File: src/rtl/hilo_muldiv_unit_if.sv
// HI/LO multiply/divide issue and write-back bundle.
// EX drives the issue side; the unit drives the write pulse and stall.
interface hilo_muldiv_unit_if;
  logic        start;
  logic [2:0]  op;
  logic [31:0] src_a;
  logic [31:0] src_b;
  logic        flush;
  logic        busy;
  logic        rhl_wr;
  logic [1:0]  rhl_sel_wr;
  logic [31:0] hi_out;
  logic [31:0] lo_out;

  modport master (
    output start, op, src_a, src_b, flush,
    input  busy, rhl_wr, rhl_sel_wr,
    input  hi_out, lo_out
  );

  modport slave (
    input  start, op, src_a, src_b, flush,
    output busy, rhl_wr, rhl_sel_wr,
    output hi_out, lo_out
  );
endinterface

File: src/rtl/hilo_muldiv_unit.sv
// HI/LO writer: MULT/MULTU/DIV/DIVU/MTHI/MTLO with busy stall.
// MULDIV_DIVZERO_FAST_EN: divide by zero completes in one cycle.
module hilo_muldiv_unit #(
  parameter int unsigned MUL_LAT = 2
) (
  input logic               clk,
  input logic               rst,
  hilo_muldiv_unit_if.slave bus
);

  localparam logic [2:0] S_IDLE = 3'd0;
  localparam logic [2:0] S_MUL  = 3'd1;
  localparam logic [2:0] S_DIV  = 3'd2;
  localparam logic [2:0] S_FIX  = 3'd3;
  localparam logic [2:0] S_DONE = 3'd4;

  localparam logic [2:0] OP_MULT  = 3'b000;
  localparam logic [2:0] OP_MULTU = 3'b001;
  localparam logic [2:0] OP_DIV   = 3'b010;
  localparam logic [2:0] OP_DIVU  = 3'b011;
  localparam logic [2:0] OP_MTHI  = 3'b100;
  localparam logic [2:0] OP_MTLO  = 3'b101;

  logic [2:0]  state_q, state_d;
  logic [4:0]  cnt_q, cnt_d;
  logic [31:0] a_q, a_d;
  logic [31:0] b_q, b_d;
  logic [31:0] quo_q, quo_d;
  logic [31:0] rem_q, rem_d;
  logic        sgn_q, sgn_d;
  logic        negq_q, negq_d;
  logic        negr_q, negr_d;
  logic        wr_q, wr_d;
  logic [1:0]  sel_q, sel_d;
  logic [31:0] hi_q, hi_d;
  logic [31:0] lo_q, lo_d;

  logic signed [32:0] ma, mb;
  logic signed [63:0] prod;
  logic [33:0]        trial;
  logic               sgn_in;
  logic               nega, negb;

  assign ma = {sgn_q & a_q[31], a_q};
  assign mb = {sgn_q & b_q[31], b_q};
  assign prod = ma * mb;

  // Bit 33 is the borrow: set when the divisor does not fit.
  assign trial = {1'b0, rem_q, quo_q[31]} - {2'b00, b_q};

  assign sgn_in = ~bus.op[0];
  assign nega   = sgn_in & bus.src_a[31];
  assign negb   = sgn_in & bus.src_b[31];

  always_comb begin
    state_d = state_q;
    cnt_d   = cnt_q;
    a_d     = a_q;
    b_d     = b_q;
    quo_d   = quo_q;
    rem_d   = rem_q;
    sgn_d   = sgn_q;
    negq_d  = negq_q;
    negr_d  = negr_q;
    wr_d    = 1'b0;
    sel_d   = sel_q;
    hi_d    = hi_q;
    lo_d    = lo_q;
    unique case (state_q)
      S_IDLE: begin
        if (bus.start && !bus.flush) begin
          case (bus.op)
            OP_MULT, OP_MULTU: begin
              a_d     = bus.src_a;
              b_d     = bus.src_b;
              sgn_d   = sgn_in;
              cnt_d   = 5'(MUL_LAT - 1);
              state_d = S_MUL;
            end
            OP_DIV, OP_DIVU: begin
`ifdef MULDIV_DIVZERO_FAST_EN
              if (bus.src_b == 32'd0) begin
                state_d = S_DONE;
                wr_d    = 1'b1;
                sel_d   = 2'b10;
                hi_d    = bus.src_a;
                lo_d    = 32'hFFFF_FFFF;
              end else begin
`else
              begin
`endif
                quo_d   = nega ? -bus.src_a : bus.src_a;
                b_d     = negb ? -bus.src_b : bus.src_b;
                rem_d   = 32'd0;
                negq_d  = nega ^ negb;
                negr_d  = nega;
                cnt_d   = 5'd31;
                state_d = S_DIV;
              end
            end
            OP_MTHI: begin
              state_d = S_DONE;
              wr_d    = 1'b1;
              sel_d   = 2'b01;
              hi_d    = bus.src_a;
              lo_d    = 32'd0;
            end
            OP_MTLO: begin
              state_d = S_DONE;
              wr_d    = 1'b1;
              sel_d   = 2'b00;
              hi_d    = 32'd0;
              lo_d    = bus.src_a;
            end
            default: ;
          endcase
        end
      end
      S_MUL: begin
        if (cnt_q == 5'd0) begin
          state_d = S_DONE;
          wr_d    = 1'b1;
          sel_d   = 2'b10;
          hi_d    = prod[63:32];
          lo_d    = prod[31:0];
        end else begin
          cnt_d = cnt_q - 5'd1;
        end
      end
      S_DIV: begin
        if (trial[33]) begin
          rem_d = {rem_q[30:0], quo_q[31]};
          quo_d = {quo_q[30:0], 1'b0};
        end else begin
          rem_d = trial[31:0];
          quo_d = {quo_q[30:0], 1'b1};
        end
        if (cnt_q == 5'd0) state_d = S_FIX;
        else cnt_d = cnt_q - 5'd1;
      end
      S_FIX: begin
        state_d = S_DONE;
        wr_d    = 1'b1;
        sel_d   = 2'b10;
        lo_d    = negq_q ? -quo_q : quo_q;
        hi_d    = negr_q ? -rem_q : rem_q;
      end
      S_DONE: state_d = S_IDLE;
      default: state_d = S_IDLE;
    endcase
    // Flush aborts whatever is in flight and cancels any pending write.
    if (bus.flush && state_q != S_IDLE) begin
      state_d = S_IDLE;
      wr_d    = 1'b0;
      sel_d   = sel_q;
      hi_d    = hi_q;
      lo_d    = lo_q;
    end
  end

  always_ff @(posedge clk or posedge rst) begin
    if (rst) begin
      state_q <= S_IDLE;
      cnt_q   <= 5'd0;
      a_q     <= 32'd0;
      b_q     <= 32'd0;
      quo_q   <= 32'd0;
      rem_q   <= 32'd0;
      sgn_q   <= 1'b0;
      negq_q  <= 1'b0;
      negr_q  <= 1'b0;
      wr_q    <= 1'b0;
      sel_q   <= 2'b00;
      hi_q    <= 32'd0;
      lo_q    <= 32'd0;
    end else begin
      state_q <= state_d;
      cnt_q   <= cnt_d;
      a_q     <= a_d;
      b_q     <= b_d;
      quo_q   <= quo_d;
      rem_q   <= rem_d;
      sgn_q   <= sgn_d;
      negq_q  <= negq_d;
      negr_q  <= negr_d;
      wr_q    <= wr_d;
      sel_q   <= sel_d;
      hi_q    <= hi_d;
      lo_q    <= lo_d;
    end
  end

  assign bus.busy = (state_q != S_IDLE) && (state_q != S_DONE);
  // A flush landing in the DONE cycle must still kill the pulse.
  assign bus.rhl_wr     = wr_q & ~bus.flush;
  assign bus.rhl_sel_wr = sel_q;
  assign bus.hi_out     = hi_q;
  assign bus.lo_out     = lo_q;

endmodule

File: src/flat_wrapper.sv
// flat-port wrapper written by rule: the top's interface ports become plain ports
module hilo_muldiv_unit_flat 
#(
  parameter int unsigned MUL_LAT = 2
)
  (clk, rst, bus_start, bus_op, bus_src_a, bus_src_b, bus_flush, bus_busy, bus_rhl_wr, bus_rhl_sel_wr, bus_hi_out, bus_lo_out);
  hilo_muldiv_unit_if bus_i ();
  input logic clk;
  input logic rst;
  input wire logic [$bits(bus_i.start)-1:0] bus_start;
  input wire logic [$bits(bus_i.op)-1:0] bus_op;
  input wire logic [$bits(bus_i.src_a)-1:0] bus_src_a;
  input wire logic [$bits(bus_i.src_b)-1:0] bus_src_b;
  input wire logic [$bits(bus_i.flush)-1:0] bus_flush;
  output wire logic [$bits(bus_i.busy)-1:0] bus_busy;
  output wire logic [$bits(bus_i.rhl_wr)-1:0] bus_rhl_wr;
  output wire logic [$bits(bus_i.rhl_sel_wr)-1:0] bus_rhl_sel_wr;
  output wire logic [$bits(bus_i.hi_out)-1:0] bus_hi_out;
  output wire logic [$bits(bus_i.lo_out)-1:0] bus_lo_out;
  assign bus_i.start = bus_start;
  assign bus_i.op = bus_op;
  assign bus_i.src_a = bus_src_a;
  assign bus_i.src_b = bus_src_b;
  assign bus_i.flush = bus_flush;
  assign bus_busy = bus_i.busy;
  assign bus_rhl_wr = bus_i.rhl_wr;
  assign bus_rhl_sel_wr = bus_i.rhl_sel_wr;
  assign bus_hi_out = bus_i.hi_out;
  assign bus_lo_out = bus_i.lo_out;
  hilo_muldiv_unit #(.MUL_LAT(MUL_LAT)) u_core (.clk(clk), .rst(rst), .bus(bus_i));
endmodule
File: config.mk
export PLATFORM = ihp-sg13g2
export DESIGN_NAME = hilo_muldiv_unit_flat
export DESIGN_NICKNAME = d
export VERILOG_FILES = /design/src/rtl/hilo_muldiv_unit_if.sv /design/src/rtl/hilo_muldiv_unit.sv /design/src/flat_wrapper.sv
export SDC_FILE = /design/constraint.sdc
export NUM_CORES = 2
export LEC_CHECK = 0
export ABC_AREA = 1
export BUFFER_PORTS_ARGS = -buffer_cell sg13g2_buf_4
export CORE_UTILIZATION = 35
export DETAILED_ROUTE_END_ITERATION = 6
export PLACE_DENSITY = 0.59
export SETUP_SLACK_MARGIN = 0.05
export SKIP_LAST_GASP = 1
export SLEW_MARGIN = 0
export SYNTH_ARGS = -nofsm -noshare
export SYNTH_HDL_FRONTEND = slang
export SYNTH_SLANG_ARGS = --single-unit
File: constraint.sdc
create_clock -name clk -period 4.4 [get_ports clk]
set_input_delay 0.44 -clock clk [delete_from_list [all_inputs] [get_ports clk]]
set_output_delay 0.44 -clock clk [all_outputs]
set_load 0.02 [all_outputs]
File: ihp-sg13g2_excerpts/config.mk
# Excerpt of ihp-sg13g2/config.mk
# A value set with ?= is a default, which the design's own settings replace.
export DONT_USE_CELLS += \
sg13g2_lgcp_1 \
sg13g2_sighold \
sg13g2_slgcp_1 \
sg13g2_dfrbp_2
export MIN_ROUTING_LAYER    ?= Metal2
export MAX_ROUTING_LAYER    ?= Metal5
File: ihp-sg13g2_excerpts/tech.lef
# Excerpt of ihp-sg13g2/lef/sg13g2_tech.lef
LAYER Metal1
  TYPE ROUTING ;
  DIRECTION HORIZONTAL ;
  PITCH 0.42 ;
  WIDTH 0.16 ;
END Metal1
LAYER Metal2
  TYPE ROUTING ;
  DIRECTION VERTICAL ;
  PITCH 0.48 ;
  WIDTH 0.20 ;
END Metal2
LAYER Metal3
  TYPE ROUTING ;
  DIRECTION HORIZONTAL ;
  PITCH 0.42 ;
  WIDTH 0.20 ;
END Metal3
LAYER Metal4
  TYPE ROUTING ;
  DIRECTION VERTICAL ;
  PITCH 0.48 ;
  WIDTH 0.20 ;
END Metal4
LAYER Metal5
  TYPE ROUTING ;
  DIRECTION HORIZONTAL ;
  PITCH 0.42 ;
  WIDTH 0.20 ;
END Metal5
# Excerpt of ihp-sg13g2/lef/sg13g2_stdcell.lef
SITE CoreSite
  CLASS CORE ;
  SIZE 0.48 BY 3.78 ;
END CoreSite
File: ihp-sg13g2_excerpts/setRC.tcl
# Excerpt of ihp-sg13g2/setRC.tcl
# kohm/um and pF/um, for estimates until the routed wires are extracted.
set_layer_rc -layer Metal2 -resistance 2.53519E-03 -capacitance 1.69121E-04
set_layer_rc -layer Metal3 -resistance 1.54329E-03 -capacitance 1.82832E-04
set_layer_rc -layer Metal4 -resistance 6.31424E-04 -capacitance 1.66454E-04
set_layer_rc -layer Metal5 -resistance 6.84051E-04 -capacitance 8.57431E-05
set_wire_rc -signal -resistance 2.07259E-03 -capacitance 1.73072E-04
set_wire_rc -clock -resistance 2.48603E-03 -capacitance 1.44812E-04
File: ihp-sg13g2_excerpts/cells.lib
/* Parts of the Liberty data used for synthesis and timing (excerpt, values as in the source). It
   holds, for a selection of cell families, the type with the most total area after synthesis. Some
   cells of the worst setup path after layout are included. Some of that path's arcs have their
   delay table, in full. Everything else is left out. */
/* ihp-sg13g2/lib/sg13g2_stdcell_typ_1p20V_25C.lib */
library (sg13g2_stdcell_typ_1p20V_25C) {
  delay_model : table_lookup;
  capacitive_load_unit (1,pf);
  leakage_power_unit : "1pW";
  time_unit : "1ns";
  voltage_unit : "1V";
  nom_temperature : 25;
  nom_voltage : 1.2;
  operating_conditions (sg13g2_stdcell_typ_1p20V_25C) {
    process : 1;
    temperature : 25;
    voltage : 1.2;
  }
  lu_table_template (TIMING_DELAY_7x7ds1) {
    variable_1 : input_net_transition;
    variable_2 : total_output_net_capacitance;
  }
  cell (sg13g2_a21oi_1) {
    area : 9.072;
    cell_leakage_power : 114.477;
    pin (Y) {
      direction : "output";
      function : "!((A1*A2)+B1)";
      max_capacitance : 0.3;
      timing () {
        related_pin : "A1";
        timing_sense : negative_unate;
        timing_type : combinational;
        cell_fall (TIMING_DELAY_7x7ds1) {
          index_1 ("0.0186, 0.0966, 0.174, 0.3294, 0.6408, 1.263, 2.5074");
          index_2 ("0.001, 0.0234, 0.039, 0.0648, 0.108, 0.18, 0.3");
          values ( \
            "0.0394872, 0.134277, 0.198303, 0.303911, 0.480465, 0.77393, 1.26324", \
            "0.0686326, 0.176287, 0.240891, 0.346468, 0.522885, 0.816986, 1.30587", \
            "0.0868663, 0.213236, 0.281434, 0.38842, 0.564757, 0.85844, 1.34795", \
            "0.112125, 0.271752, 0.351187, 0.467424, 0.647851, 0.941855, 1.43065", \
            "0.147382, 0.359059, 0.459309, 0.598676, 0.801644, 1.10879, 1.59943", \
            "0.194549, 0.483526, 0.615471, 0.796653, 1.04631, 1.40214, 1.92879", \
            "0.256659, 0.649864, 0.832757, 1.07519, 1.40579, 1.85542, 2.48437" \
          );
        }
      }
    }
    pin (A1) {
      direction : "input";
      capacitance : 0.00301392;
    }
    pin (A2) {
      direction : "input";
      capacitance : 0.00304949;
    }
    pin (B1) {
      direction : "input";
      capacitance : 0.00287829;
    }
  }
  cell (sg13g2_buf_1) {
    area : 7.2576;
    pin (X) {
      direction : "output";
      function : "A";
      max_capacitance : 0.3;
      timing () {
        related_pin : "A";
        timing_sense : positive_unate;
        timing_type : combinational;
        cell_fall (TIMING_DELAY_7x7ds1) {
          index_1 ("0.0186, 0.0966, 0.174, 0.3294, 0.6408, 1.263, 2.5074");
          index_2 ("0.001, 0.0234, 0.039, 0.0648, 0.108, 0.18, 0.3");
          values ( \
            "0.0526983, 0.107891, 0.142774, 0.200168, 0.296146, 0.455843, 0.722237", \
            "0.0854813, 0.142136, 0.177085, 0.234525, 0.330515, 0.491617, 0.756459", \
            "0.105421, 0.163464, 0.198522, 0.256115, 0.352066, 0.511884, 0.778005", \
            "0.132725, 0.194589, 0.229552, 0.287209, 0.383192, 0.54323, 0.809102", \
            "0.16867, 0.237272, 0.27227, 0.32979, 0.425438, 0.585066, 0.851331", \
            "0.212305, 0.292907, 0.329177, 0.387075, 0.482603, 0.641712, 0.908017", \
            "0.262584, 0.362418, 0.402889, 0.463657, 0.559591, 0.719389, 0.985341" \
          );
        }
      }
    }
    pin (A) {
      direction : "input";
      capacitance : 0.00226339;
    }
  }
  cell (sg13g2_dfrbpq_1) {
    area : 48.9888;
    cell_leakage_power : 510.516;
    pin (Q) {
      direction : "output";
      function : "IQ";
      max_capacitance : 0.3;
    }
    pin (CLK) {
      direction : "input";
      capacitance : 0.00276968;
    }
    pin (D) {
      direction : "input";
      capacitance : 0.00141962;
    }
    pin (RESET_B) {
      direction : "input";
      capacitance : 0.00508666;
    }
    ff (IQ,IQN) {
      clear : "RESET_B'";
      clocked_on : "CLK";
      next_state : "D";
    }
  }
  cell (sg13g2_nand2_1) {
    area : 7.2576;
    cell_leakage_power : 81.2456;
    pin (Y) {
      direction : "output";
      function : "!(A*B)";
      max_capacitance : 0.3;
    }
    pin (A) {
      direction : "input";
      capacitance : 0.00288593;
    }
    pin (B) {
      direction : "input";
      capacitance : 0.00297812;
    }
  }
  cell (sg13g2_xor2_1) {
    area : 14.5152;
    cell_leakage_power : 184.817;
    pin (X) {
      direction : "output";
      function : "(A^B)";
      max_capacitance : 0.3;
    }
    pin (A) {
      direction : "input";
      capacitance : 0.00574527;
    }
    pin (B) {
      direction : "input";
      capacitance : 0.00513561;
    }
  }
}
# == Use of the excerpt's cells after synthesis ==
# synth_cell_usage
lib_cell,count,area_um2
xor2_1,1245,18071.4
nand2_1,1784,12947.6
dfrbpq_1,206,10091.7
a21oi_1,748,6785.9
buf_1,251,1821.7
types not in the excerpt (31),5640,55259.0
all cells,9874,104977.1

# == Cell delays on the worst setup path of the routed design ==
# Loads are pin plus wire capacitance. Wire resistance can move a delay away from a plain table lookup.
# layout_path_start
path_type,reg2reg
launch_clk_at_ns,0.2766
# layout_path_arcs
lib_cell,arc,edges,input_wire_delay_ns,input_transition_ns,load_cap_pF,cell_delay_ns
dfrbpq_2,CLK to Q,rise to rise,0.0000,0.0300,0.0431,0.2388
inv_8,A to Y,rise to fall,0.0002,0.0971,0.0542,0.0552
buf_16,A to X,fall to fall,0.0006,0.0393,0.0268,0.0775
o21ai_1,A1 to Y,fall to rise,0.0009,0.0216,0.0183,0.1891
a21oi_2,A2 to Y,rise to fall,0.0003,0.2088,0.0091,0.1147
xnor2_1,B to Y,fall to rise,0.0001,0.0663,0.0155,0.1536
nor2_1,B to Y,rise to fall,0.0001,0.1570,0.0062,0.0739
nor2_2,B to Y,fall to rise,0.0000,0.0562,0.0167,0.0931
nand3_1,A to Y,rise to fall,0.0004,0.0885,0.0180,0.1776
buf_1,A to X,fall to fall,0.0004,0.1716,0.0052,0.1157
nand3_1,B to Y,fall to rise,0.0000,0.0310,0.0154,0.0765
nand3_1,B to Y,rise to fall,0.0001,0.0830,0.0183,0.1845
[... 41 more ...],n/a,n/a,n/a,n/a,n/a,n/a
buf_1,A to X,rise to rise,0.0001,0.0426,0.0060,0.0746
buf_1,A to X,rise to rise,0.0001,0.0341,0.0050,0.0681
buf_1,A to X,rise to rise,0.0001,0.0302,0.0048,0.0659
buf_1,A to X,rise to rise,0.0001,0.0295,0.0071,0.0723
buf_1,A to X,rise to rise,0.0001,0.0382,0.0030,0.0640
buf_1,A to X,rise to rise,0.0000,0.0232,0.0059,0.0661
buf_1,A to X,rise to rise,0.0001,0.0333,0.0067,0.0728
buf_1,A to X,rise to rise,0.0001,0.0368,0.0050,0.0691
buf_1,A to X,rise to rise,0.0000,0.0302,0.0099,0.0806
a21oi_1,A1 to Y,rise to fall,0.0001,0.0488,0.0036,0.0624
o21ai_1,B1 to Y,fall to rise,0.0000,0.0567,0.0158,0.0953
a22oi_1,B2 to Y,rise to fall,0.0004,0.1849,0.0019,0.0812
# layout_path_end
t_arrival_ns,5.7320
required_ns,4.5481
path_slack_ns,-1.1839

==> metrics.md <==
| Metric | Value |
|---|---|
| Routed wire length | `316000 um` |
| Cell repeated most along the worst path | `buf_1` |
| DR WL/cell | `22.6 um` |
| Final Slew Violations | `0` |
| Worst EP arrival | `5730 ps` |
| Final nets | `about 14k` |
| Max-capacitance violation count | `0` |
| Final setup viols | `70` |
| Maximum root-to-sink buffer count | `3` |
| Area Overhead vs Synth | `33.2%` |
| DRC viols | `0` |
| Setup WS post-layout | `-1180 ps` |
| CTS root buf | `buf_16` |
| Detailed Route Iter0 Violations | `approximately 4.6k` |
| Layout cell share with drive strength beyond 1 | `0.0852` |
| Routed length on Metal3 | `131000 um` |
| # clock sinks | `206` |
| Global-route wire length before repair | `approximately 470000 um` |
| Port buffer count | `138` |
| Synth top area cells | `xor2_1 (17%), nand2_1 (12%), xnor2_1 (12%), dfrbpq_1 (9.6%), a21oi_1 (6.5%)` |
| Final ANT Viol Nets | `0` |
| Yosys warns | `1` |
| Commonest cells in the netlist | `nand2_1 (1784), xor2_1 (1245), inv_1 (1038)` |
| Rows | `144` |
| Final hold vios | `0` |
| Core ar. | `between 200000 and 300000 um^2` |
| Most common cell in the netlist | `nand2_1` |
| Initial antenna violation count | `0` |
| Crit Path Category | `register to register` |
| Via count | `75.0k` |
| Syn Inst Count | `9874` |
| Sequential-to-total area share from yosys stat | `0.0961` |
| Fillers | `19.1k` |
| Setup WS pre-CTS | `-1080 ps` |
| Dominant cell type by area after synthesis | `xor2_1` |
| Drt pass-1 iters | `5` |
| CP Capture Type | `register` |
| CP max stage cell | `dfrbpq_2` |
| All-Layer GR Usage | `0.116` |
| Final worst path period need | `5580 ps` |
| Die X | `583 um` |
| Clk slew on worst S/H paths | `30 ps` |
| Die Ht | `583 um` |
| Failing checks | `setup timing` |
| Vias per std cell | `around 5.4` |
| Initial Utilization | `0.352` |
| Most used DFF post-synth | `dfrbpq_1` |
| Startpoint Class | `register` |
| DRT Metal2 WL | `158000 um` |
| Final Skew | `22.4 ps` |
| Status | `finished, violations left` |
| Clock latency on the worst-skew pair | `roughly 290 ps` |
| Synthesized area per cell | `10.6 um^2` |
| Metal4 wire len | `26700 um` |
| Hold Buf Count CTS | `0` |
| Hold Crit Class | `register to register` |
| Antenna Cells | `0` |
| DP HPWL | `between 200000 and 300000 um` |
| CP Max Fanout | `3` |
| Fmax achieved | `179 MHz` |
| Worst slew pin tran | `619 ps` |
| Die area | `between 300000 and 400000 um^2` |
| Clock tree from TritonCTS | `built` |
| Relative slew slack | `0.753` |
| RSZ-0062 raised after global routing | `true` |
| Post-synthesis sequential element count | `about 200` |
| Synth Cell Area | `105000 um^2` |
| Max-fanout violation count | `0` |
| Pin count of the biggest net entering global routing | `9` |
| Crit share post-route | `1.27` |
| # IOs | `139` |
| Max H-tree Level | `2` |
| Distinct cells, synth | `36` |
| Vias in the first global route | `70.5k` |
| CP max stage delay | `240 ps` |
| TritonCTS buffer count | `31` |
| CP required | `roughly 4600 ps` |
| Tap cell count | `0` |
| GR Overflow Total | `0` |
| Area fraction of the dominant cell type after synthesis | `0.172` |
| Placer Congestion | `about 0.5` |
| Syn nets | `9945` |
[logic make-up after synthesis]
family,after synthesis,share of synthesized area
xor+xnor,2106,0.291
buf+inv,1648,0.121
compound gates,1748,0.168
flops,206,0.0961
mux,14,0.00242
simple gates,4152,0.321
[layout by cell type, fill, tap and decap left out, drive strengths merged]
| cell | count |
|---|---|
| nand3b | 56 |
| or2 | 11 |
| a21oi | 764 |
| a221oi | 69 |
| dfrbpq | 206 |
| nand4 | 33 |
| xor2 | 1245 |
| xnor2 | 861 |
| nand3 | 275 |
| nand2b | 315 |
| a22oi | 155 |
| nor2b | 162 |
| inv | 1064 |
| buf | 4671 |
| a21o | 298 |
| nor4 | 2 |
| nor3 | 50 |
| and2 | 372 |
| o21ai | 462 |
| nor2 | 873 |
| mux2 | 14 |
| nand2 | 2003 |
[cell type report]
class                   instances  area (um^2)  area share
inverters                    1062         5870      0.0419
flip-flops and latches        206        10100      0.0725
clock inverters                 2         10.9   0.0000778
multi-input cells            8020        83000       0.593
clock buffers                  33         1500      0.0107
repair buffers               4638        39400       0.282
[critical path, delay by kind of cell (launching register included)]
| family | cells | cell delay (ps) |
|---|---|---|
| AO/OA/AOI/OAI | 6 | 650 |
| XOR/XNOR | 1 | 150 |
| buffers and inverters | 31 | 2260 |
| flip-flops | 1 | 240 |
| AND/OR/NAND/NOR | 26 | 2160 |
[path summary, 6_finish.rpt]
path	slack, ps	startpoint	endpoint	cells past startpoint
hold reg to reg	300	u_core.bus.rhl_sel_wr[0]	u_core.bus.rhl_sel_wr[0]	2
max in group asynchronous	2410	rst	u_core.bus.hi_out[8]	6
setup / recovery	-1180	u_core.a_q[0]	u_core.bus.lo_out[26]	64
hold / removal	300	u_core.bus.rhl_sel_wr[0]	u_core.bus.rhl_sel_wr[0]	2
min in group asynchronous	630	rst	u_core.bus.lo_out[1]	2
setup reg to reg	-1180	u_core.a_q[0]	u_core.bus.lo_out[26]	64
[per-stage QoR]
stage           util  area (um^2)  hold slack (ps)  instances  TNS [ps]
2_1_floorplan      -       105000              279       9874     -3020
3_3_place_gp   0.445       132000              285      13400    -27430
3_5_place_dp   0.445       132000              289      13400    -35200
4_1_cts        0.463       138000              298      13800    -24810
5_1_grt        0.470       140000              318      14000    -76820
6_report       0.470       140000              295      14000    -45690
[what timing repair did]
item                                   in CTS  in global routing
gates resized for setup                   184                149
setup endpoints to repair                  68                 84
pin swaps                                 253                285
setup buffers                             455                194
endpoints found under the hold margin       0                  0
[state kept, by name, indices dropped and copies added, names as in the netlist, 2 cells and up]
signal	count
u_core.bus.lo_out	32
u_core.quo_q	32
u_core.b_q	32
u_core.a_q	32
u_core.bus.hi_out	32
u_core.rem_q	32
u_core.state_q	3
u_core.bus.rhl_sel_wr	2
u_core.cnt_q	5
[metal layers]
layer   up-vias  track usage  part of all wire
Metal5        -            0           0.00080
Metal4       35       0.0139             0.085
Metal3     2963        0.178              0.41
Metal2    32900        0.282              0.50
Metal1    39100            -                 -
Power is not shown: default switching activity piles up to over one toggle a cycle in this logic, so the estimate is an artifact.
